The PDK used here is IHP SG13G2 with a modified .lib file: the timing, capacitance and power values were changed, while the .lef, .gds and wire RC files are unchanged. All results below are for the modified .lib, and differ from what the original PDK gives.

===== config.mk =====
export PLATFORM = ihp-sg13g2
export DESIGN_NAME = mdiv_result_unloader_flat
export DESIGN_NICKNAME = d
export VERILOG_FILES = /design/src/rtl/mdiv_pkg.sv /design/src/rtl/mdiv_result_unloader_if.sv /design/src/rtl/mdiv_pshift_reg.sv /design/src/rtl/mdiv_result_unloader.sv /design/src/flat_wrapper.sv
export SDC_FILE = /design/constraint.sdc
export NUM_CORES = 1
export LEC_CHECK = 0
export BUFFER_PORTS_ARGS = -buffer_cell sg13g2_buf_2
export CELL_PAD_IN_SITES_DETAIL_PLACEMENT = 1
export CELL_PAD_IN_SITES_GLOBAL_PLACEMENT = 1
export CORE_ASPECT_RATIO = 0.6
export CORE_MARGIN = 20
export CORE_UTILIZATION = 33
export DETAILED_ROUTE_END_ITERATION = 16
export LIB_FILES = /design/modified/sg13g2_stdcell_typ_1p20V_25C.lib
export PLACE_DENSITY_LB_ADDON = 0.1
export SETUP_SLACK_MARGIN = 0.02
export SYNTH_ARGS = -nofsm -noshare
export SYNTH_HDL_FRONTEND = slang
export SYNTH_SLANG_ARGS = --single-unit

===== constraint.sdc =====
create_clock -name clk -period 1.5 [get_ports clk]
set_clock_uncertainty 0.2 [all_clocks]
set_input_delay 0.075 -clock clk [delete_from_list [all_inputs] [get_ports clk]]
set_output_delay 0.075 -clock clk [all_outputs]
set_load 0.1 [all_outputs]

===== src/rtl/mdiv_pkg.sv =====
// mdiv_pkg: widths and unloader state encoding shared by the modular-divide
// operand loader and result unloader.
package mdiv_pkg;
    localparam int MDIV_DW    = 256;
    localparam int MDIV_WW    = 32;
    localparam int MDIV_BEATS = MDIV_DW / MDIV_WW;
    typedef enum logic {ST_IDLE, ST_SEND} mdiv_unld_st_e;
endpackage


===== src/rtl/mdiv_result_unloader_if.sv =====
// mdiv_result_unloader_if: capture port plus valid/ready result stream of the unloader.
interface mdiv_result_unloader_if
    import mdiv_pkg::*;
#(
    parameter int DW = MDIV_DW,
    parameter int WW = MDIV_WW
);
    logic          load;
    logic          bit_mode;
    logic [DW-1:0] din;
    logic          load_rdy;
    logic          flush;
    logic          dout_valid;
    logic          dout_ready;
    logic [WW-1:0] dout;
    logic          dout_last;
    modport master (
        output load, bit_mode, din, flush, dout_ready,
        input  load_rdy, dout_valid, dout, dout_last
    );
    modport slave (
        input  load, bit_mode, din, flush, dout_ready,
        output load_rdy, dout_valid, dout, dout_last
    );
endinterface


===== src/rtl/mdiv_pshift_reg.sv =====
// mdiv_pshift_reg: DW-bit register with parallel load and zero-filling right
// shift by WW or by 1; clear beats load, load beats shift.
module mdiv_pshift_reg #(
    parameter int DW = 256,
    parameter int WW = 32
) (
    input  logic          clk,
    input  logic          rst_n,
    input  logic          clr_i,
    input  logic          ld_i,
    input  logic          sh_i,
    input  logic          bit_i,
    input  logic [DW-1:0] din_i,
    output logic [DW-1:0] q_o
);
    logic [DW-1:0] q_q, q_d;

    always_comb
        q_d = clr_i ? '0 : ld_i ? din_i : sh_i ? (bit_i ? q_q >> 1 : q_q >> WW) : q_q;

    always_ff @(posedge clk or negedge rst_n)
        if (!rst_n) q_q <= '0;
        else        q_q <= q_d;

    assign q_o = q_q;
endmodule


===== src/rtl/mdiv_result_unloader.sv =====
// mdiv_result_unloader: captures a DW-bit result and streams it LS word first
// (or LS bit first in bit mode) over a valid/ready port.
module mdiv_result_unloader
    import mdiv_pkg::*;
#(
    parameter int DW = MDIV_DW,
    parameter int WW = MDIV_WW
) (
    input logic                   clk,
    input logic                   rst_n,
    mdiv_result_unloader_if.slave bus_if
);
    localparam int CW = $clog2(DW) + 1;
    localparam logic [CW-1:0] LAST_W = CW'(DW / WW - 1);
    localparam logic [CW-1:0] LAST_B = CW'(DW - 1);

    mdiv_unld_st_e state_q, state_d;
    logic [CW-1:0] cnt_q, cnt_d;
    logic          mode_q, mode_d;
    logic          valid_q, last_q;
    logic          take, hs, last;
    logic [DW-1:0] sr_q;

    assign take = (state_q == ST_IDLE) & bus_if.load;
    assign hs   = (state_q == ST_SEND) & bus_if.dout_ready;
    assign last = cnt_q == (mode_q ? LAST_B : LAST_W);

    always_comb begin
        state_d = state_q;
        cnt_d   = cnt_q;
        mode_d  = mode_q;
        if (bus_if.flush) begin
            state_d = ST_IDLE;
            cnt_d   = '0;
        end else if (take) begin
            state_d = ST_SEND;
            cnt_d   = '0;
            mode_d  = bus_if.bit_mode;
        end else if (hs) begin
            state_d = last ? ST_IDLE : ST_SEND;
            cnt_d   = last ? '0 : cnt_q + CW'(1);
        end
    end

    // valid/last are registered from the next state so they line up with sr_q
    always_ff @(posedge clk or negedge rst_n)
        if (!rst_n) begin
            state_q <= ST_IDLE;
            cnt_q   <= '0;
            mode_q  <= 1'b0;
            valid_q <= 1'b0;
            last_q  <= 1'b0;
        end else begin
            state_q <= state_d;
            cnt_q   <= cnt_d;
            mode_q  <= mode_d;
            valid_q <= state_d == ST_SEND;
            last_q  <= (state_d == ST_SEND) && (cnt_d == (mode_d ? LAST_B : LAST_W));
        end

    mdiv_pshift_reg #(.DW(DW), .WW(WW)) u_sr (
        .clk   (clk),
        .rst_n (rst_n),
        .clr_i (bus_if.flush),
        .ld_i  (take),
        .sh_i  (hs),
        .bit_i (mode_q),
        .din_i (bus_if.din),
        .q_o   (sr_q)
    );

    assign bus_if.load_rdy   = ~valid_q;
    assign bus_if.dout_valid = valid_q;
    assign bus_if.dout_last  = last_q;
    assign bus_if.dout       = mode_q ? {{(WW-1){1'b0}}, sr_q[0]} : sr_q[WW-1:0];
endmodule

===== src/flat_wrapper.sv =====
// flat-port wrapper written by rule: the top's interface ports become plain ports
module mdiv_result_unloader_flat import mdiv_pkg::*;
#(
    parameter int DW = MDIV_DW,
    parameter int WW = MDIV_WW
)
  (clk, rst_n, bus_if_load, bus_if_bit_mode, bus_if_din, bus_if_flush, bus_if_dout_ready, bus_if_load_rdy, bus_if_dout_valid, bus_if_dout, bus_if_dout_last);
  mdiv_result_unloader_if #(.DW(DW), .WW(WW)) bus_if_i ();
  input logic clk;
  input logic rst_n;
  input wire logic [$bits(bus_if_i.load)-1:0] bus_if_load;
  input wire logic [$bits(bus_if_i.bit_mode)-1:0] bus_if_bit_mode;
  input wire logic [$bits(bus_if_i.din)-1:0] bus_if_din;
  input wire logic [$bits(bus_if_i.flush)-1:0] bus_if_flush;
  input wire logic [$bits(bus_if_i.dout_ready)-1:0] bus_if_dout_ready;
  output wire logic [$bits(bus_if_i.load_rdy)-1:0] bus_if_load_rdy;
  output wire logic [$bits(bus_if_i.dout_valid)-1:0] bus_if_dout_valid;
  output wire logic [$bits(bus_if_i.dout)-1:0] bus_if_dout;
  output wire logic [$bits(bus_if_i.dout_last)-1:0] bus_if_dout_last;
  assign bus_if_i.load = bus_if_load;
  assign bus_if_i.bit_mode = bus_if_bit_mode;
  assign bus_if_i.din = bus_if_din;
  assign bus_if_i.flush = bus_if_flush;
  assign bus_if_i.dout_ready = bus_if_dout_ready;
  assign bus_if_load_rdy = bus_if_i.load_rdy;
  assign bus_if_dout_valid = bus_if_i.dout_valid;
  assign bus_if_dout = bus_if_i.dout;
  assign bus_if_dout_last = bus_if_i.dout_last;
  mdiv_result_unloader #(.DW(DW), .WW(WW)) u_core (.clk(clk), .rst_n(rst_n), .bus_if(bus_if_i));
endmodule

===== ihp-sg13g2_excerpts/config.mk =====
# Excerpt of ihp-sg13g2/config.mk
# The design's config.mk overrides what is set with ?=.
export DONT_USE_CELLS += \
sg13g2_lgcp_1 \
sg13g2_sighold \
sg13g2_slgcp_1 \
sg13g2_dfrbp_2
export CORE_MARGIN ?= 17.5
export PLACE_DENSITY ?= 0.65
export MIN_ROUTING_LAYER    ?= Metal2
export MAX_ROUTING_LAYER    ?= Metal5

===== ihp-sg13g2_excerpts/tech.lef =====
# Excerpt of ihp-sg13g2/lef/sg13g2_tech.lef
LAYER Metal2
  TYPE ROUTING ;
  DIRECTION VERTICAL ;
  PITCH 0.48 ;
  WIDTH 0.20 ;
END Metal2
LAYER Metal3
  TYPE ROUTING ;
  DIRECTION HORIZONTAL ;
  PITCH 0.42 ;
  WIDTH 0.20 ;
END Metal3
LAYER Metal4
  TYPE ROUTING ;
  DIRECTION VERTICAL ;
  PITCH 0.48 ;
  WIDTH 0.20 ;
END Metal4
LAYER Metal5
  TYPE ROUTING ;
  DIRECTION HORIZONTAL ;
  PITCH 0.42 ;
  WIDTH 0.20 ;
END Metal5
# Excerpt of ihp-sg13g2/lef/sg13g2_stdcell.lef
SITE CoreSite
  CLASS CORE ;
  SIZE 0.48 BY 3.78 ;
END CoreSite

===== ihp-sg13g2_excerpts/setRC.tcl =====
# Excerpt of ihp-sg13g2/setRC.tcl
# Resistance in kohm and capacitance in pF, per um of wire. Final timing uses extracted values instead.
set_layer_rc -layer Metal2 -resistance 2.53519E-03 -capacitance 1.69121E-04
set_layer_rc -layer Metal3 -resistance 1.54329E-03 -capacitance 1.82832E-04
set_layer_rc -layer Metal4 -resistance 6.31424E-04 -capacitance 1.66454E-04
set_layer_rc -layer Metal5 -resistance 6.84051E-04 -capacitance 8.57431E-05
set_wire_rc -signal -resistance 2.07259E-03 -capacitance 1.73072E-04
set_wire_rc -clock -resistance 2.48603E-03 -capacitance 1.44812E-04

===== ihp-sg13g2_excerpts/modified/cells.lib =====
/* Modified .lib (not the original IHP SG13G2 values) */
/* Excerpt of the modified library that the flow read. It holds, for a selection of cell families,
   the type with the most instances after synthesis of run 1. It also covers part of the worst setup
   path after layout of run 1. Delay tables are given for some arcs of that path, cut to the rows
   and columns near its slews and loads. Where several tables fit an arc's edges, the slowest sets
   its delay; tables that set no delay on this path are left out. Further tables are examples, with
   their first few index points only. Other cells, attributes and tables are omitted. */
/* /design/modified/sg13g2_stdcell_typ_1p20V_25C.lib (modified) */
library (sg13g2_stdcell_typ_1p20V_25C) {
  delay_model : table_lookup;
  capacitive_load_unit (1,pf);
  leakage_power_unit : "1pW";
  time_unit : "1ns";
  voltage_unit : "1V";
  input_threshold_pct_fall : 50;
  input_threshold_pct_rise : 50;
  nom_voltage : 1.2;
  output_threshold_pct_fall : 50;
  output_threshold_pct_rise : 50;
  slew_lower_threshold_pct_fall : 20;
  slew_lower_threshold_pct_rise : 20;
  slew_upper_threshold_pct_fall : 80;
  slew_upper_threshold_pct_rise : 80;
  power_lut_template (POWER_7x7ds1) {
    variable_1 : input_transition_time;
    variable_2 : total_output_net_capacitance;
  }
  lu_table_template (TIMING_DELAY_7x7ds1) {
    variable_1 : input_net_transition;
    variable_2 : total_output_net_capacitance;
  }
  power_lut_template (passive_POWER_7x1ds1) {
    variable_1 : input_transition_time;
  }
  cell (sg13g2_a22oi_1) {
    area : 10.8486;
    cell_leakage_power : 99.9828;
    pin (Y) {
      direction : "output";
      function : "!((A1*A2)+(B1*B2))";
      timing () {
        related_pin : "B2";
        timing_sense : negative_unate;
        timing_type : combinational;
        when : "(A1 * !A2)";
        cell_rise (TIMING_DELAY_7x7ds1) {
          index_1 ("0.0186, 0.0966");
          index_2 ("0.001, 0.0234, 0.039");
          values ( \
            "0.0498543, 0.184918, 0.276765", \
            "0.0782527, 0.220986, 0.313189" \
          );
        }
      }
      internal_power () {
        related_pin : "B2";
        rise_power (POWER_7x7ds1) {
          index_1 ("0.0186, 0.0966");
          index_2 ("0.001, 0.0234, 0.039");
          values ( \
            "0.00292965, 0.00320629, 0.00319294", \
            "0.00262985, 0.00295029, 0.00301869" \
          );
        }
      }
    }
    pin (A1) {
      direction : "input";
      capacitance : 0.0026691;
    }
    pin (A2) {
      direction : "input";
      capacitance : 0.00266229;
    }
    pin (B1) {
      direction : "input";
      capacitance : 0.00261257;
    }
    pin (B2) {
      direction : "input";
      capacitance : 0.00259324;
    }
  }
  cell (sg13g2_and2_1) {
    area : 9.072;
    cell_leakage_power : 81.1899;
    pin (X) {
      direction : "output";
      function : "(A*B)";
    }
    pin (A) {
      direction : "input";
      capacitance : 0.00226288;
    }
    pin (B) {
      direction : "input";
      capacitance : 0.00225715;
    }
  }
  cell (sg13g2_and2_2) {
    area : 10.8864;
    pin (X) {
      direction : "output";
      function : "(A*B)";
      timing () {
        related_pin : "B";
        timing_sense : positive_unate;
        timing_type : combinational;
        cell_rise (TIMING_DELAY_7x7ds1) {
          index_1 ("0.0186, 0.0966, 0.174");
          index_2 ("0.001, 0.0468, 0.078");
          values ( \
            "0.0673777, 0.12809, 0.162432", \
            "0.0935891, 0.154852, 0.189236", \
            "0.112794, 0.175426, 0.209849" \
          );
        }
      }
    }
    pin (A) {
      direction : "input";
      capacitance : 0.00225939;
    }
    pin (B) {
      direction : "input";
      capacitance : 0.00227237;
    }
  }
  cell (sg13g2_buf_2) {
    area : 9.072;
    cell_leakage_power : 159.76;
    pin (X) {
      direction : "output";
      function : "A";
      timing () {
        related_pin : "A";
        timing_sense : positive_unate;
        timing_type : combinational;
        cell_rise (TIMING_DELAY_7x7ds1) {
          index_1 ("0.0186, 0.0966");
          index_2 ("0.001, 0.0468, 0.078");
          values ( \
            "0.0493401, 0.111058, 0.149571", \
            "0.0822874, 0.144956, 0.183427" \
          );
        }
      }
    }
    pin (A) {
      direction : "input";
      capacitance : 0.00185967;
    }
  }
  cell (sg13g2_dfrbpq_1) {
    area : 48.9888;
    cell_leakage_power : 428.833;
    pin (Q) {
      direction : "output";
      function : "IQ";
      timing () {
        related_pin : "CLK";
        timing_sense : non_unate;
        timing_type : rising_edge;
        cell_rise (TIMING_DELAY_7x7ds1) {
          index_1 ("0.0186, 0.0966");
          index_2 ("0.001, 0.0234, 0.039");
          values ( \
            "0.139118, 0.197185, 0.235736", \
            "0.172556, 0.231135, 0.269789" \
          );
        }
      }
    }
    pin (CLK) {
      direction : "input";
      capacitance : 0.00243732;
      internal_power () {
        rise_power (passive_POWER_7x1ds1) {
          index_1 ("0.0186, 0.0966");
          values ( \
            "0.0118201, 0.0114067" \
          );
        }
      }
    }
    pin (D) {
      direction : "input";
      capacitance : 0.00124927;
    }
    pin (RESET_B) {
      direction : "input";
      capacitance : 0.00447626;
    }
    ff (IQ,IQN) {
      clear : "RESET_B'";
      clocked_on : "CLK";
      next_state : "D";
    }
  }
  cell (sg13g2_inv_1) {
    area : 5.4432;
    cell_leakage_power : 51.0326;
    pin (Y) {
      direction : "output";
      function : "!(A)";
      timing () {
        related_pin : "A";
        timing_sense : negative_unate;
        timing_type : combinational;
        cell_rise (TIMING_DELAY_7x7ds1) {
          index_1 ("0.0186, 0.0966");
          index_2 ("0.001, 0.0234");
          values ( \
            "0.0222099, 0.0916887", \
            "0.0430201, 0.137569" \
          );
        }
      }
    }
    pin (A) {
      direction : "input";
      capacitance : 0.00301082;
    }
  }
  cell (sg13g2_mux2_2) {
    area : 19.9584;
    cell_leakage_power : 173.204;
    pin (X) {
      direction : "output";
      function : "(!S*A0)+(S*A1)";
      timing () {
        related_pin : "A0";
        timing_sense : positive_unate;
        timing_type : combinational;
        cell_rise (TIMING_DELAY_7x7ds1) {
          index_1 ("0.0186, 0.0966");
          index_2 ("0.001, 0.0468");
          values ( \
            "0.0981124, 0.182861", \
            "0.139181, 0.224417" \
          );
        }
      }
    }
    pin (A0) {
      direction : "input";
      capacitance : 0.0029384;
    }
    pin (A1) {
      direction : "input";
      capacitance : 0.00304779;
    }
    pin (S) {
      direction : "input";
      capacitance : 0.00534471;
    }
  }
  cell (sg13g2_nand2_1) {
    area : 7.2576;
    cell_leakage_power : 77.1833;
    pin (Y) {
      direction : "output";
      function : "!(A*B)";
      timing () {
        related_pin : "B";
        timing_sense : negative_unate;
        timing_type : combinational;
        cell_fall (TIMING_DELAY_7x7ds1) {
          index_1 ("0.0966, 0.174");
          index_2 ("0.001, 0.0234");
          values ( \
            "0.0507402, 0.140301", \
            "0.0628755, 0.166905" \
          );
        }
      }
    }
    pin (A) {
      direction : "input";
      capacitance : 0.00297251;
    }
    pin (B) {
      direction : "input";
      capacitance : 0.00306746;
    }
  }
  cell (sg13g2_nor2_1) {
    area : 7.2576;
    cell_leakage_power : 40.6325;
    pin (Y) {
      direction : "output";
      function : "!(A+B)";
    }
    pin (A) {
      direction : "input";
      capacitance : 0.00234132;
    }
    pin (B) {
      direction : "input";
      capacitance : 0.00224768;
    }
  }
  cell (sg13g2_nor2b_2) {
    area : 12.7008;
    pin (Y) {
      direction : "output";
      function : "!(A+!B_N)";
      timing () {
        related_pin : "B_N";
        timing_sense : positive_unate;
        timing_type : combinational;
        cell_rise (TIMING_DELAY_7x7ds1) {
          index_1 ("0.0186, 0.0966");
          index_2 ("0.001, 0.0468");
          values ( \
            "0.0510622, 0.139088", \
            "0.0757796, 0.163883" \
          );
        }
      }
    }
    pin (A) {
      direction : "input";
      capacitance : 0.00436717;
    }
    pin (B_N) {
      direction : "input";
      capacitance : 0.00206396;
    }
  }
  cell (sg13g2_o21ai_1) {
    area : 9.072;
    cell_leakage_power : 120.308;
    pin (Y) {
      direction : "output";
      function : "!((A1+A2)*B1)";
      timing () {
        related_pin : "A1";
        timing_sense : negative_unate;
        timing_type : combinational;
        cell_rise (TIMING_DELAY_7x7ds1) {
          index_1 ("0.0186, 0.0966, 0.174");
          index_2 ("0.001, 0.0234");
          values ( \
            "0.0614942, 0.205737", \
            "0.0877204, 0.235549", \
            "0.104773, 0.261064" \
          );
        }
      }
      internal_power () {
        related_pin : "B1";
        rise_power (POWER_7x7ds1) {
          index_1 ("0.0186, 0.0966");
          index_2 ("0.001, 0.0234");
          values ( \
            "0.001519, 0.00197964", \
            "0.00138144, 0.00176794" \
          );
        }
      }
    }
    pin (A1) {
      direction : "input";
      capacitance : 0.00350641;
    }
    pin (A2) {
      direction : "input";
      capacitance : 0.00347422;
    }
    pin (B1) {
      direction : "input";
      capacitance : 0.00333802;
    }
  }
  cell (sg13g2_or3_2) {
    area : 14.5152;
    cell_leakage_power : 83.4886;
    pin (X) {
      direction : "output";
      function : "(A+B+C)";
      timing () {
        related_pin : "A";
        timing_sense : positive_unate;
        timing_type : combinational;
        cell_rise (TIMING_DELAY_7x7ds1) {
          index_1 ("0.0186, 0.0966");
          index_2 ("0.001, 0.0468");
          values ( \
            "0.0640431, 0.127388", \
            "0.101691, 0.165644" \
          );
        }
      }
    }
    pin (A) {
      direction : "input";
      capacitance : 0.00243055;
    }
    pin (B) {
      direction : "input";
      capacitance : 0.00237025;
    }
    pin (C) {
      direction : "input";
      capacitance : 0.00225291;
    }
  }
  cell (sg13g2_xnor2_1) {
    area : 14.5152;
    cell_leakage_power : 97.3835;
    pin (Y) {
      direction : "output";
      function : "!(A^B)";
      timing () {
        related_pin : "A";
        timing_sense : non_unate;
        timing_type : combinational;
        cell_rise (TIMING_DELAY_7x7ds1) {
          index_1 ("0.0186, 0.0966, 0.174");
          index_2 ("0.001, 0.0234");
          values ( \
            "0.0549401, 0.188279", \
            "0.0827572, 0.220769", \
            "0.100038, 0.248831" \
          );
        }
      }
    }
    pin (A) {
      direction : "input";
      capacitance : 0.00404769;
    }
    pin (B) {
      direction : "input";
      capacitance : 0.00366358;
    }
  }
}

The following results are with the modified .lib, not the original.
# --- Word level (Yosys, flattened, before mapping) ---
# Index checks and enable logic that the tools add are counted.
totals:
  register_bits: 268
  out_inout_bits: 35
  inputBits: 262
  elab_cells: 30
op_classes:
  reduce_logical: 2
  n_eq_ne: 2
  muxes: 17
  add_sub_neg: 1
  bitwise: 3
ops:
  columns: ["operator", "count"]
  rows:
  - ["$mux W256", 3]
  - ["$mux W255", 1]
  - ["$mux W9", 4]
  - ["$mux W32", 1]
  - ["$eq A9 B9 Y1", 2]
  - ["$mux W8", 2]
  - ["$add A9 B1 Y9 const B", 1]
  - ["$mux W1", 6]
  - ["$reduce_bool A3 Y1", 1]
  - ["$and A1 B1 Y1", 2]
  - ["$logic_and A1 B1 Y1", 1]
  - ["$not A1 Y1", 1]

# --- Depth between registers and ports, before layout ---
# Gate-level depths: netlist of run 1.
logic_depth:
  depth_word: 8
  mapped_depth: 10
  mapped_depth_nobuf: 6

# --- By module ---
# From an unflattened synthesis of run 1, not the netlist that was laid out.
hier_totals:
  cells_unflattened: 1770
  hier_area_um2: 29364.9
modules_own_cells:
  columns: ["module", "area_per_inst_um2", "instances", "cells_per_inst", "seq_area_each_um2"]
  rows:
  - ["mdiv_pshift_reg", 27802.7, 1, 1654, 12541.1]
  - ["mdiv_result_unloader", 1562.2, 1, 116, 587.9]

# --- Least setup slack after synthesis of run 1 ---
# No wires, ideal clock.
synth_path:
  kind: "register to register"
  start: "reg u_core.state_q"
  end: "reg u_core.last_q (netlist: u_core.bus_if.dout_last)"
  path_slack_ps: 11
  stages_incl_launch_ff: 10
  synth_period_minus_slack_ps: 1489
  n_path_buf: 3
  arrival_ps: 1178
  setup_time_ps: 112
  t_required_ps: 1188
  cell_sequence: "dfrbpq_1 -> buf_8 -> nor2b_1 -> buf_4 -> and2_1 -> buf_8 -> mux2_2 -> a21o_1 -> mux2_1 -> nor4_2"
synth_via:
  elab_chain_cells: 7
  elab_cells_between_ends: 14
  cone_classes: "eq/ne: 1; mux: 9; bitwise: 3; reduce/logical: 1"
synth_rtl:
  columns: ["element", "line_no", "text"]
  rows:
  - ["start, declared", "mdiv_result_unloader.sv:17", "mdiv_unld_st_e state_q, state_d;"]
  - ["start signal, assigned", "mdiv_result_unloader.sv:54", "state_q <= state_d;"]
  - ["$not A1 Y1", null, null]
  - ["$and A1 B1 Y1", "mdiv_result_unloader.sv:24", "assign take = (state_q == ST_IDLE) & bus_if.load;"]
  - ["$mux W1", "mdiv_result_unloader.sv:35", "end else if (take) begin"]
  - ["$mux W1", "mdiv_result_unloader.sv:32", "if (bus_if.flush) begin"]
  - ["via u_core.mode_d", "mdiv_result_unloader.sv:19", "logic mode_q, mode_d;"]
  - ["$mux W8", "mdiv_result_unloader.sv:58", "last_q <= (state_d == ST_SEND) && (cnt_d == (mode_d ? LAST_B : LAST_W));"]
  - ["$eq A9 B9 Y1", "mdiv_result_unloader.sv:58", null]
  - ["$logic_and A1 B1 Y1", "mdiv_result_unloader.sv:58", null]
  - ["end signal, assigned", "mdiv_result_unloader.sv:58", null]
  - ["end, declared", "mdiv_result_unloader.sv:20", "logic valid_q, last_q;"]
# The timed path passes the listed nets, and every way through them passes these cells.
# A chain may end at the register's enable or synchronous reset.

# --- Worst setup path in the final report of run 1 ---
layout_path:
  start: "in bus_if_load"
  end: "reg u_core.u_sr.q_q[110] (netlist: u_core.u_sr.q_o[110])"
layout_via:
  elab_chain_cells: 3
  elab_cells_between_ends: 4
  cone_classes: "mux: 2; bitwise: 1; reduce/logical: 1"
layout_rtl:
  columns: ["element", "line_no", "text"]
  rows:
  - ["start, declared", "flat_wrapper.sv:11", "input wire logic [$bits(bus_if_i.load)-1:0] bus_if_load;"]
  - ["$and A1 B1 Y1 *", "mdiv_result_unloader.sv:24", null]
  - ["$mux W256 (2 in series)", "mdiv_pshift_reg.sv:19", "q_d = clr_i ? '0 : ld_i ? din_i : sh_i ? (bit_i ? q_q >> 1 : q_q >> WW) : q_q;"]
  - ["end signal, assigned", "mdiv_pshift_reg.sv:23", "else q_q <= q_d;"]
  - ["end, declared", "mdiv_pshift_reg.sv:16", "logic [DW-1:0] q_q, q_d;"]
# Every way passes the cells marked *; elsewhere a longest branch is shown, timed or not.

# --- The excerpt's cells in the synthesized netlist of run 1 ---
synth_cell_usage:
  columns: ["cell", "count", "area_um2"]
  rows:
  - ["dfrbpq_1", 268, 13129.0]
  - ["nor2_1", 265, 1923.3]
  - ["inv_1", 260, 1415.2]
  - ["a22oi_1", 257, 2788.1]
  - ["o21ai_1", 229, 2077.5]
  - ["nand2_1", 229, 1662.0]
  - ["buf_2", 127, 1152.1]
  - ["and2_1", 5, 45.4]
  - ["xnor2_1", 3, 43.5]
  - ["mux2_2", 2, 39.9]
  - ["or3_2", 1, 14.5]
  - ["types not in the excerpt (20)", 383, 3988.1]
  - ["total", 2029, 28278.6]

# --- Cell delays on the worst setup path of the routed design of run 1 ---
# With extracted wires. A load is pins plus wire; the timer also models wire resistance, so a delay can differ from the table's value at that load.
layout_path_start:
  kind: "input to register"
  port_arrival_ns: 0.0750
layout_path_arcs:
  columns: ["cell", "pins", "edge_in_out", "wire_delay_in_ns", "in_slew_ns", "fanout", "load_cap_pF", "arc_delay_ns", "out_arrival_ns"]
  rows:
  - ["buf_2", "A -> X", "rise -> rise", 0.0000, 0.0001, 1, 0.0020, 0.0428, 0.1179]
  - ["dlygate4sd3_1", "A -> X", "rise -> rise", 0.0000, 0.0140, 2, 0.0067, 0.3188, 0.4368]
  - ["nor2b_2", "B_N -> Y", "rise -> rise", 0.0000, 0.0416, 6, 0.0334, 0.1202, 0.5570]
  - ["and2_2", "B -> X", "rise -> rise", 0.0008, 0.1001, 5, 0.0355, 0.1402, 0.6980]
  - ["buf_2", "A -> X", "rise -> rise", 0.0009, 0.0686, 8, 0.0542, 0.1408, 0.8398]
  - ["buf_1", "A -> X", "rise -> rise", 0.0027, 0.1028, 5, 0.0279, 0.1435, 0.9860]
  - ["buf_1", "A -> X", "rise -> rise", 0.0007, 0.1054, 7, 0.0325, 0.1557, 1.1423]
  - ["nand2_1", "B -> Y", "rise -> fall", 0.0003, 0.1218, 1, 0.0054, 0.0733, 1.2160]
  - ["a22oi_1", "B2 -> Y", "fall -> rise", 0.0000, 0.0444, 1, 0.0049, 0.0830, 1.2990]
layout_path_end:
  arrival_ns: 1.2991
  t_required_ns: 1.3988
  path_slack_ns: 0.0997

The following results are with the modified .lib, not the original.
==> results.yml, run 1 <==
status:
  status: "finished, final reports clean"
synth:
  synth_comb_area_leader: "compound AO/OA/AOI/OAI gates"
  yosysTopAreaCellShare: 0.464
  yosysWarnings: 1
  synthMuxAreaShare: 0.00205
  synthSimpleGateAreaFrac: 0.137
  synth_area_mm2: 0.0283
  yosysUniqueCellTypes: 31
  netlist.top_cell.by_area: "dfrbpq_1"
  synth-xor-area-share: 0.00308
  ys_seq_area_frac: 0.464
  ys_top_cells_by_area: "dfrbpq_1, a22oi_1, a21oi_1"
  synth_compound_area_frac: 0.269
  syn-num-nets: 2291
  synth_seq_cells: 268
  syn_inst: 2029
  postSynthAreaPerCell_um2: 13.9
global_routing:
  grt_pass1_wl_um: 134000
  grt_overflow: 0
  track_usage: 0.101
  first_global_vias: 18600
  antenna_found_initial: 0
  grt_max_degree: 9
detailed_routing:
  wl_um: 87800
  drc_errors: 0
  vias_per_cell: 5.95
  dr.first_iter.drc_count: 690
  wl_per_cell_um: 31.3
  vias: 16700
  firstDrtPassIters: 5
  antenna_left: 0
cells_and_area:
  multi_input_area_mm2: 0.0117
  layout.nets: 3061
  antenna_cells: 0
  final_common_cell: "buf_2"
  n_fill_cell: 5952
  final_area_mm2: 0.0383
  area_delta_synth_final_pct: 35.4
  regArea_mm2: 0.0131
  layoutNonFillerInstCount: 2804
  layout_common_cells: "buf_2, buf_1, dfrbpq_1"
  drive_above_1_share: 0.163
timing:
  finalHoldViolations: 0
  tightest_slew_ns: 0.207
  maxSlewHeadroom: 0.918
  fin_crit_ns: 1.40
  setup-tns-final_ns: 0
  setup_violations: 0
  finalCritPeriodShare: 0.934
  drv_slew: 0
  timing.fmax_mhz: 714
  drv_fanout: 0
  rsz0062_at_grt: "no"
pwr:
  powerDensity_mw_per_mm2: 609
  finalPower_mw: 23.3
  ir_drop_v: 0.0178
  p_leak_nw: 1800
placed_design:
  gp_congestion: 0.517
  dp_hpwl_um: 69000
  port_buffers: 296
  place_area_mm2: 0.0317
  placed_cells: 2492
cts:
  tritoncts: "built"
  cts.sinks: 268
  clk_path_buf_depth: 3
  cts_root_buffer: "buf_16"
  cts_buffers: 43
  htreeDepth: 3
  clk_latency_ns: 0.22
  cts.clk_slew.worst_paths_ns: 0.02
die:
  nWellTaps: 0
  dieHeight_um: 267
  start_util: 0.336
  core_area_mm2: 0.0842
  die_w_um: 418
  io_pins: 297
  rows: 59
  die_area_mm2: 0.112
critical_path:
  crit_required_ns: 1.40
  r2r_cells: 7
  crit_path_end: "u_core.u_sr.q_o[110]$_DFFE_PN0P_"
  ff2ff_setup_slack_ns: 0.17
  worstSetupPathType: "in2reg"
  cp-start-kind: "input port"
  cp-startpoint: "bus_if_load"
  crit_path_end_kind: "flip-flop"
  timing.rr.end: "u_core.u_sr.q_o[110]$_DFFE_PN0P_"
  worstPathMaxFanout: 8
  reg2reg_from: "u_core.state_q$_DFF_PN0_"
  arrival_ns: 1.30
min_path:
  hold_class: "in2async"
job:
  drv_cap: 0
worst min path at each step:
stage | from | to
final | rst_n | u_core.u_sr.q_o[230]$_DFFE_PN0P_
after global routing | rst_n | u_core.cnt_q[1]$_DFF_PN0_
after floorplan | rst_n | u_core.bus_if.dout_last$_DFF_PN0_
after CTS | rst_n | u_core.cnt_q[1]$_DFF_PN0_
after global placement | bus_if_din[146] | u_core.u_sr.q_o[146]$_DFFE_PN0P_
after detailed placement | bus_if_din[13] | u_core.u_sr.q_o[13]$_DFFE_PN0P_
cell type report:
cell class                      count  share of cell area
Clock buffer                       49              0.0580
Multi-Input combinational cell   1304               0.304
Sequential cell                   268               0.343
Clock inverter                      1            0.000284
Timing Repair Buffer              921               0.257
Inverter                          261              0.0374
state kept, by name, summed over array words and instances, names as in the netlist:
name / cells
u_core.bus_if.dout_last: 1
u_core.cnt_q: 9
u_core.mode_q: 1
u_core.state_q: 1
u_core.u_sr.q_o: 256
Yosys cell counts (all sizes together):
library cell and count:
mux2 3, nor2b 1, o21ai 229, nand3b 1, nor2 265, or3 1
and2 5, a21oi 257, xnor2 3, a22oi 257, nor3 6, and4 1
or2 1, buf 196, nand3 3, and3 2, xor2 3, nand4 3
dfrbpq 268, nor4 2, inv 261, a21o 32, nand2 229
critical path: stages:
cell and delay [ns]:
buf_2 0.04, dlygate4sd3_1 0.32, nor2b_2 0.12, and2_2 0.14
buf_2 0.14, buf_1 0.14, buf_1 0.16, nand2_1 0.07
a22oi_1 0.08
layer usage:
layer / up-vias / wire length [µm] / GRT usage
Metal1: 8573 / - / -
Metal2: 7934 / 46800 / 0.244
Metal3: 179 / 39800 / 0.166
Metal4: 0 / 1250 / 0.00109
Metal5: - / 0 / 0
through the flow:
stage	hold slack (ns)	util	worst slack, ns
after floorplan	-0.0387	-	0.129
after global placement	0.0235	0.376	0.0831
after detailed placement	0.0266	0.376	0.0160
after CTS	0.0294	0.454	0.0223
after global routing	0.0415	0.455	0.0208
final	0.0494	0.455	0.0997
timing repair:
action,in CTS,in global routing
endpoints found under the setup margin,22,184
hold buffers,262,0
resized for setup,5,20
setup buffers,0,0
endpoints found under the hold margin,267,0
logic make-up after synthesis:
kind of cell,Yosys count
AO/OA/AOI/OAI,775
flip-flops,268
XOR/XNOR,6
AND/OR/NAND/NOR,520
multiplexers,3
buffers and inverters,457
power by group:
group          switching [mW]  internal, mW  total (mW)
combinational            2.37          1.84        4.21
sequential              0.254          11.3        11.5
clock                    2.13          5.47        7.60
total                    4.75          18.6        23.3
No activity file was read; power rests on OpenSTA's default activity.
==> run 2, diff against run 1 <==
CELL_PAD_IN_SITES_GLOBAL_PLACEMENT = 2   (was 1)
The following results are with the modified .lib, not the original.
==> results.yml, run 2 (same netlist as run 1, synthesis figures left out) <==
status:
  status: "finished, final reports clean"
global_routing:
  track_usage: 0.0994
  grt_pass1_wl_um: 132000
  grt_max_degree: 9
  antenna_found_initial: 0
  grt_overflow: 0
  first_global_vias: 18500
die:
  dieHeight_um: 267
  nWellTaps: 0
  start_util: 0.336
  die_w_um: 418
  core_area_mm2: 0.0842
  io_pins: 297
  rows: 59
  die_area_mm2: 0.112
cts:
  clk_latency_ns: 0.22
  cts.clk_slew.worst_paths_ns: 0.02
  cts_root_buffer: "buf_16"
  cts.sinks: 268
  clk_path_buf_depth: 3
  htreeDepth: 3
  cts_buffers: 43
  tritoncts: "built"
cells_and_area:
  regArea_mm2: 0.0131
  final_util: 0.456
  antenna_cells: 0
  layout.nets: 3072
  area_delta_synth_final_pct: 35.7
  layout_common_cells: "buf_2, buf_1, dfrbpq_1"
  drive_above_1_share: 0.161
  n_fill_cell: 5999
  final_common_cell: "buf_2"
  largest_reg_flops: 256
  multi_input_area_mm2: 0.0117
timing:
  rsz0062_at_grt: "no"
  drv_slew: 0
  fin_crit_ns: 1.40
  setup-tns-final_ns: 0
  finalCritPeriodShare: 0.934
  maxSlewHeadroom: 0.904
  tightest_slew_ns: 0.241
  finalHoldViolations: 0
  setup_violations: 0
  drv_fanout: 0
  timing.fmax_mhz: 714
pwr:
  intPower_mw: 18.6
  combPwrFrac: 0.180
  p_switching_mw: 4.74
  clkPwrFrac: 0.325
  p_leak_nw: 1790
  ir_drop_v: 0.00987
  swShare: 0.203
  powerDensity_mw_per_mm2: 608
  pwr-share-seq: 0.494
detailed_routing:
  wl_metal2_um: 47000
  wl_metal4_um: 1200
  wl_per_cell_um: 30.9
  vias: 16500
  dr.first_iter.drc_count: 597
  vias_per_cell: 5.88
  wl_um: 87100
  drc_errors: 0
  firstDrtPassIters: 4
  routed-wl-metal3_um: 38900
  antenna_left: 0
placed_design:
  gp_congestion: 0.517
  port_buffers: 296
  dp_hpwl_um: 68600
job:
  drv_cap: 0
critical_path:
  worstSetupPathType: "in2reg"
  cp-start-kind: "input port"
  crit_required_ns: 1.39
  worstPathMaxFanout: 8
  arrival_ns: 1.29
  crit_path_end_kind: "flip-flop"
min_path:
  hold_class: "reg2reg"
[run 2: stage by stage]
step | hold WS, ns | area, µm² | setup WS (ns) | power (mW) | cells
floorplan | -0.0387 | 28300 | 0.129 | 13.9 | 2029
global placement | 0.0225 | 31800 | 0.0455 | 15.3 | 2501
detailed placement | 0.0236 | 31800 | 0.0106 | 15.3 | 2501
CTS | 0.0357 | 38300 | 0.0283 | 23.4 | 2814
global route | 0.0531 | 38400 | 0.0217 | 24.2 | 2815
finish | 0.0727 | 38400 | 0.0989 | 23.3 | 2815
[run 2: worst paths after layout]
kind                                             startpoint                          endpoint  slack (ns)  cells after the start
min in group asynchronous                             rst_n          u_core.state_q$_DFF_PN0_        0.21                      2
max                                            bus_if_flush  u_core.u_sr.q_o[206]$_DFFE_PN0P_         0.1                      9
min                        u_core.u_sr.q_o[225]$_DFFE_PN0P_  u_core.u_sr.q_o[225]$_DFFE_PN0P_        0.07                      2
min reg2reg                u_core.u_sr.q_o[225]$_DFFE_PN0P_  u_core.u_sr.q_o[225]$_DFFE_PN0P_        0.07                      2
max in group asynchronous                             rst_n  u_core.u_sr.q_o[101]$_DFFE_PN0P_        0.32                      5
max reg2reg                        u_core.state_q$_DFF_PN0_   u_core.u_sr.q_o[17]$_DFFE_PN0P_        0.13                      8
[run 2: what timing repair did]
action,CTS,global route
setup buffers,0,1
gates resized for setup,4,20
gates cloned,0,0
hold buffers,263,0
hold endpoints to repair,270,0
pin swaps,0,1
setup endpoints to repair,32,176
[run 2: area by class of cell]
type                       count  share of cell area
clock buffer                  49              0.0579
sequential                   268               0.342
inverter                     261              0.0373
timing repair buffer         932               0.258
clock inverter                 1            0.000284
multi-input combinational   1304               0.304
[run 2: power groups by stage]
| stage | clock (mW) | combinational [mW] | sequential, mW |
|---|---|---|---|
| CTS | 7.64 | 4.20 | 11.5 |
| global route | 7.91 | 4.67 | 11.6 |
| global placement | 0 | 3.67 | 11.6 |
| floorplan | 0 | 2.39 | 11.5 |
| finish | 7.59 | 4.20 | 11.5 |
| detailed placement | 0 | 3.71 | 11.6 |
[run 2: per-layer routing]
metal	global-route usage	share of wire
Metal5	0	0
Metal4	0.000674	0.014
Metal3	0.163	0.45
Metal2	0.242	0.54
[run 2: critical path: stages]
cell and delay (ns):
dlygate4sd3_1 0.31, buf_2 0.12, inv_8 0.04, and2_2 0.13, buf_1 0.18, buf_1 0.18
buf_1 0.11, nand2_1 0.05, a22oi_1 0.09
==> run 3, diff against run 2 <==
CORE_UTILIZATION = 36   (was 33)
PLACE_DENSITY_LB_ADDON = 0.08   (was 0.1)
The following results are with the modified .lib, not the original.
==> results.yml, run 3 (same netlist as run 1, synthesis figures left out) <==
status:
  status: "finished, final reports clean"
pwr:
  powerDensity_mw_per_mm2: 608
  p_leak_nw: 1520
  ir_drop_v: 0.00811
timing:
  timing.fmax_mhz: 697
  rsz0062_at_grt: "yes"
  setup-tns-final_ns: 0
  tightest_slew_ns: 0.230
  setup_ws_ns: 0.0652
  drv_fanout: 0
  maxSlewHeadroom: 0.908
  fin_crit_ns: 1.43
  finalHoldViolations: 0
  drv_slew: 0
  setup_violations: 0
  finalCritPeriodShare: 0.957
cts:
  clk_path_buf_depth: 3
  clk_latency_ns: 0.22
  cts.clk_slew.worst_paths_ns: 0.02
  cts.sinks: 268
  cts_buffers: 43
  tritoncts: "built"
  cts_root_buffer: "buf_16"
  htreeDepth: 3
detailed_routing:
  antenna_left: 0
  vias: 16900
  firstDrtPassIters: 5
  wl_per_cell_um: 31.0
  routed-wl-metal3_um: 37900
  vias_per_cell: 6.03
  wl_metal4_um: 1200
  dr.first_iter.drc_count: 787
  wl_metal2_um: 47800
  wl_um: 86900
  drc_errors: 0
die:
  dieHeight_um: 257
  start_util: 0.370
  die_w_um: 402
  die_area_mm2: 0.103
  core_area_mm2: 0.0765
  io_pins: 297
  rows: 56
  nWellTaps: 0
critical_path:
  crit_required_ns: 1.39
  r2r_cells: 7
  cp-start-kind: "input port"
  crit_path_end_kind: "flip-flop"
  timing.rr.end: "u_core.u_sr.q_o[13]$_DFFE_PN0P_"
  ff2ff_setup_slack_ns: 0.14
  worstPathMaxFanout: 8
  path_cells: "dlygate4sd3_1 > buf_2 > nor2b_2 > nor2_1 > buf_2 > buf_2 > buf_1 > o21ai_1 > a22oi_1"
  cp_common_cell: "buf_2"
  slowest_delay_ns: 0.32
  reg2reg_from: "u_core.state_q$_DFF_PN0_"
  arrival_ns: 1.33
  worstSetupPathType: "in2reg"
  crit_path_top_delay_cell: "dlygate4sd3_1"
global_routing:
  grt_util_metal2: 0.268
  grt_max_degree: 9
  grt_pass1_wl_um: 131000
  grt_overflow: 0
  track_usage: 0.107
  antenna_found_initial: 0
  grt_util_metal4: 0.000863
  first_global_vias: 18500
  gr-usage-metal3: 0.171
  top_usage_layer: "Metal2"
cells_and_area:
  layout.nets: 3061
  area_delta_synth_final_pct: 35.3
  layout_common_cells: "buf_2, buf_1, dfrbpq_1"
  largest_reg_flops: 256
  layoutNonFillerInstCount: 2804
  final_common_cell: "buf_2"
  n_fill_cell: 5334
  antenna_cells: 0
  drive_above_1_share: 0.159
min_path:
  hold_class: "reg2reg"
  hold_depth: 2
  worstHoldStart: "u_core.u_sr.q_o[254]$_DFFE_PN0P_"
  hold_end: "u_core.u_sr.q_o[254]$_DFFE_PN0P_"
placed_design:
  placed_cells: 2491
  dp_hpwl_um: 68100
  dp_slack_ns: 0.0148
  gp_congestion: 0.502
  port_buffers: 296
job:
  drv_cap: 0
-- run 3: changes by cell type in the layout (fill, tap and decap cells not counted), sizes merged --
cell,before,now
buf,718,707
-- run 3: power breakdown --
part / switching (mW) / internal, mW
registers: 0.248 / 11.3
logic: 2.37 / 1.80
clock network: 2.09 / 5.47
-- run 3: metal layers --
metal,vias to the layer above,share of wire
Metal5,-,0.00013
Metal2,8116,0.55
Metal3,223,0.44
Metal4,4,0.014
Metal1,8566,-
-- run 3: what timing repair did --
action,CTS,global route
hold buffers,263,0
hold endpoints to repair,268,0
gates cloned,0,0
setup buffers,0,0
gates resized for setup,1,27
setup endpoints to repair,7,171
pin swaps,0,0
-- run 3: worst max-delay path by stage --
stage | depth (start not counted) | to | from
3_3_place_gp | 6 | u_core.u_sr.q_o[36]$_DFFE_PN0P_ | u_core.state_q$_DFF_PN0_
6_report | 9 | u_core.u_sr.q_o[13]$_DFFE_PN0P_ | bus_if_load
4_1_cts | 9 | u_core.u_sr.q_o[230]$_DFFE_PN0P_ | bus_if_load
2_1_floorplan | 9 | u_core.bus_if.dout_last$_DFF_PN0_ | u_core.state_q$_DFF_PN0_
3_5_place_dp | 6 | u_core.u_sr.q_o[38]$_DFFE_PN0P_ | u_core.state_q$_DFF_PN0_
5_1_grt | 8 | u_core.u_sr.q_o[100]$_DFFE_PN0P_ | bus_if_dout_ready
-- run 3: worst max-delay path: cells and delay by family --
family                 cells  cell delay [ns]
and+or+nand+nor            2             0.20
buffers and inverters      5             0.84
AOI/OAI and AO/OA          2             0.21
-- run 3: layout make-up --
class                           count  area [µm²]  area share
Multi-Input combinational cell   1304       11700       0.305
Clock inverter                      1        10.9    0.000284
Sequential cell                   268       13100       0.343
Inverter                          261        1430      0.0375
Clock buffer                       49        2220      0.0581
Timing Repair Buffer              921        9810       0.256
-- run 3: per-stage QoR --
| step | instance area, µm² | utilization | hold WS, ns | power, mW |
|---|---|---|---|---|
| floorplan | 28300 | - | -0.0387 | 13.9 |
| global placement | 31700 | 0.414 | 0.0231 | 15.2 |
| detailed placement | 31700 | 0.414 | 0.0276 | 15.3 |
| CTS | 38200 | 0.499 | 0.0766 | 23.3 |
| global route | 38300 | 0.500 | 0.0954 | 24.1 |
| finish | 38300 | 0.500 | 0.0714 | 23.3 |
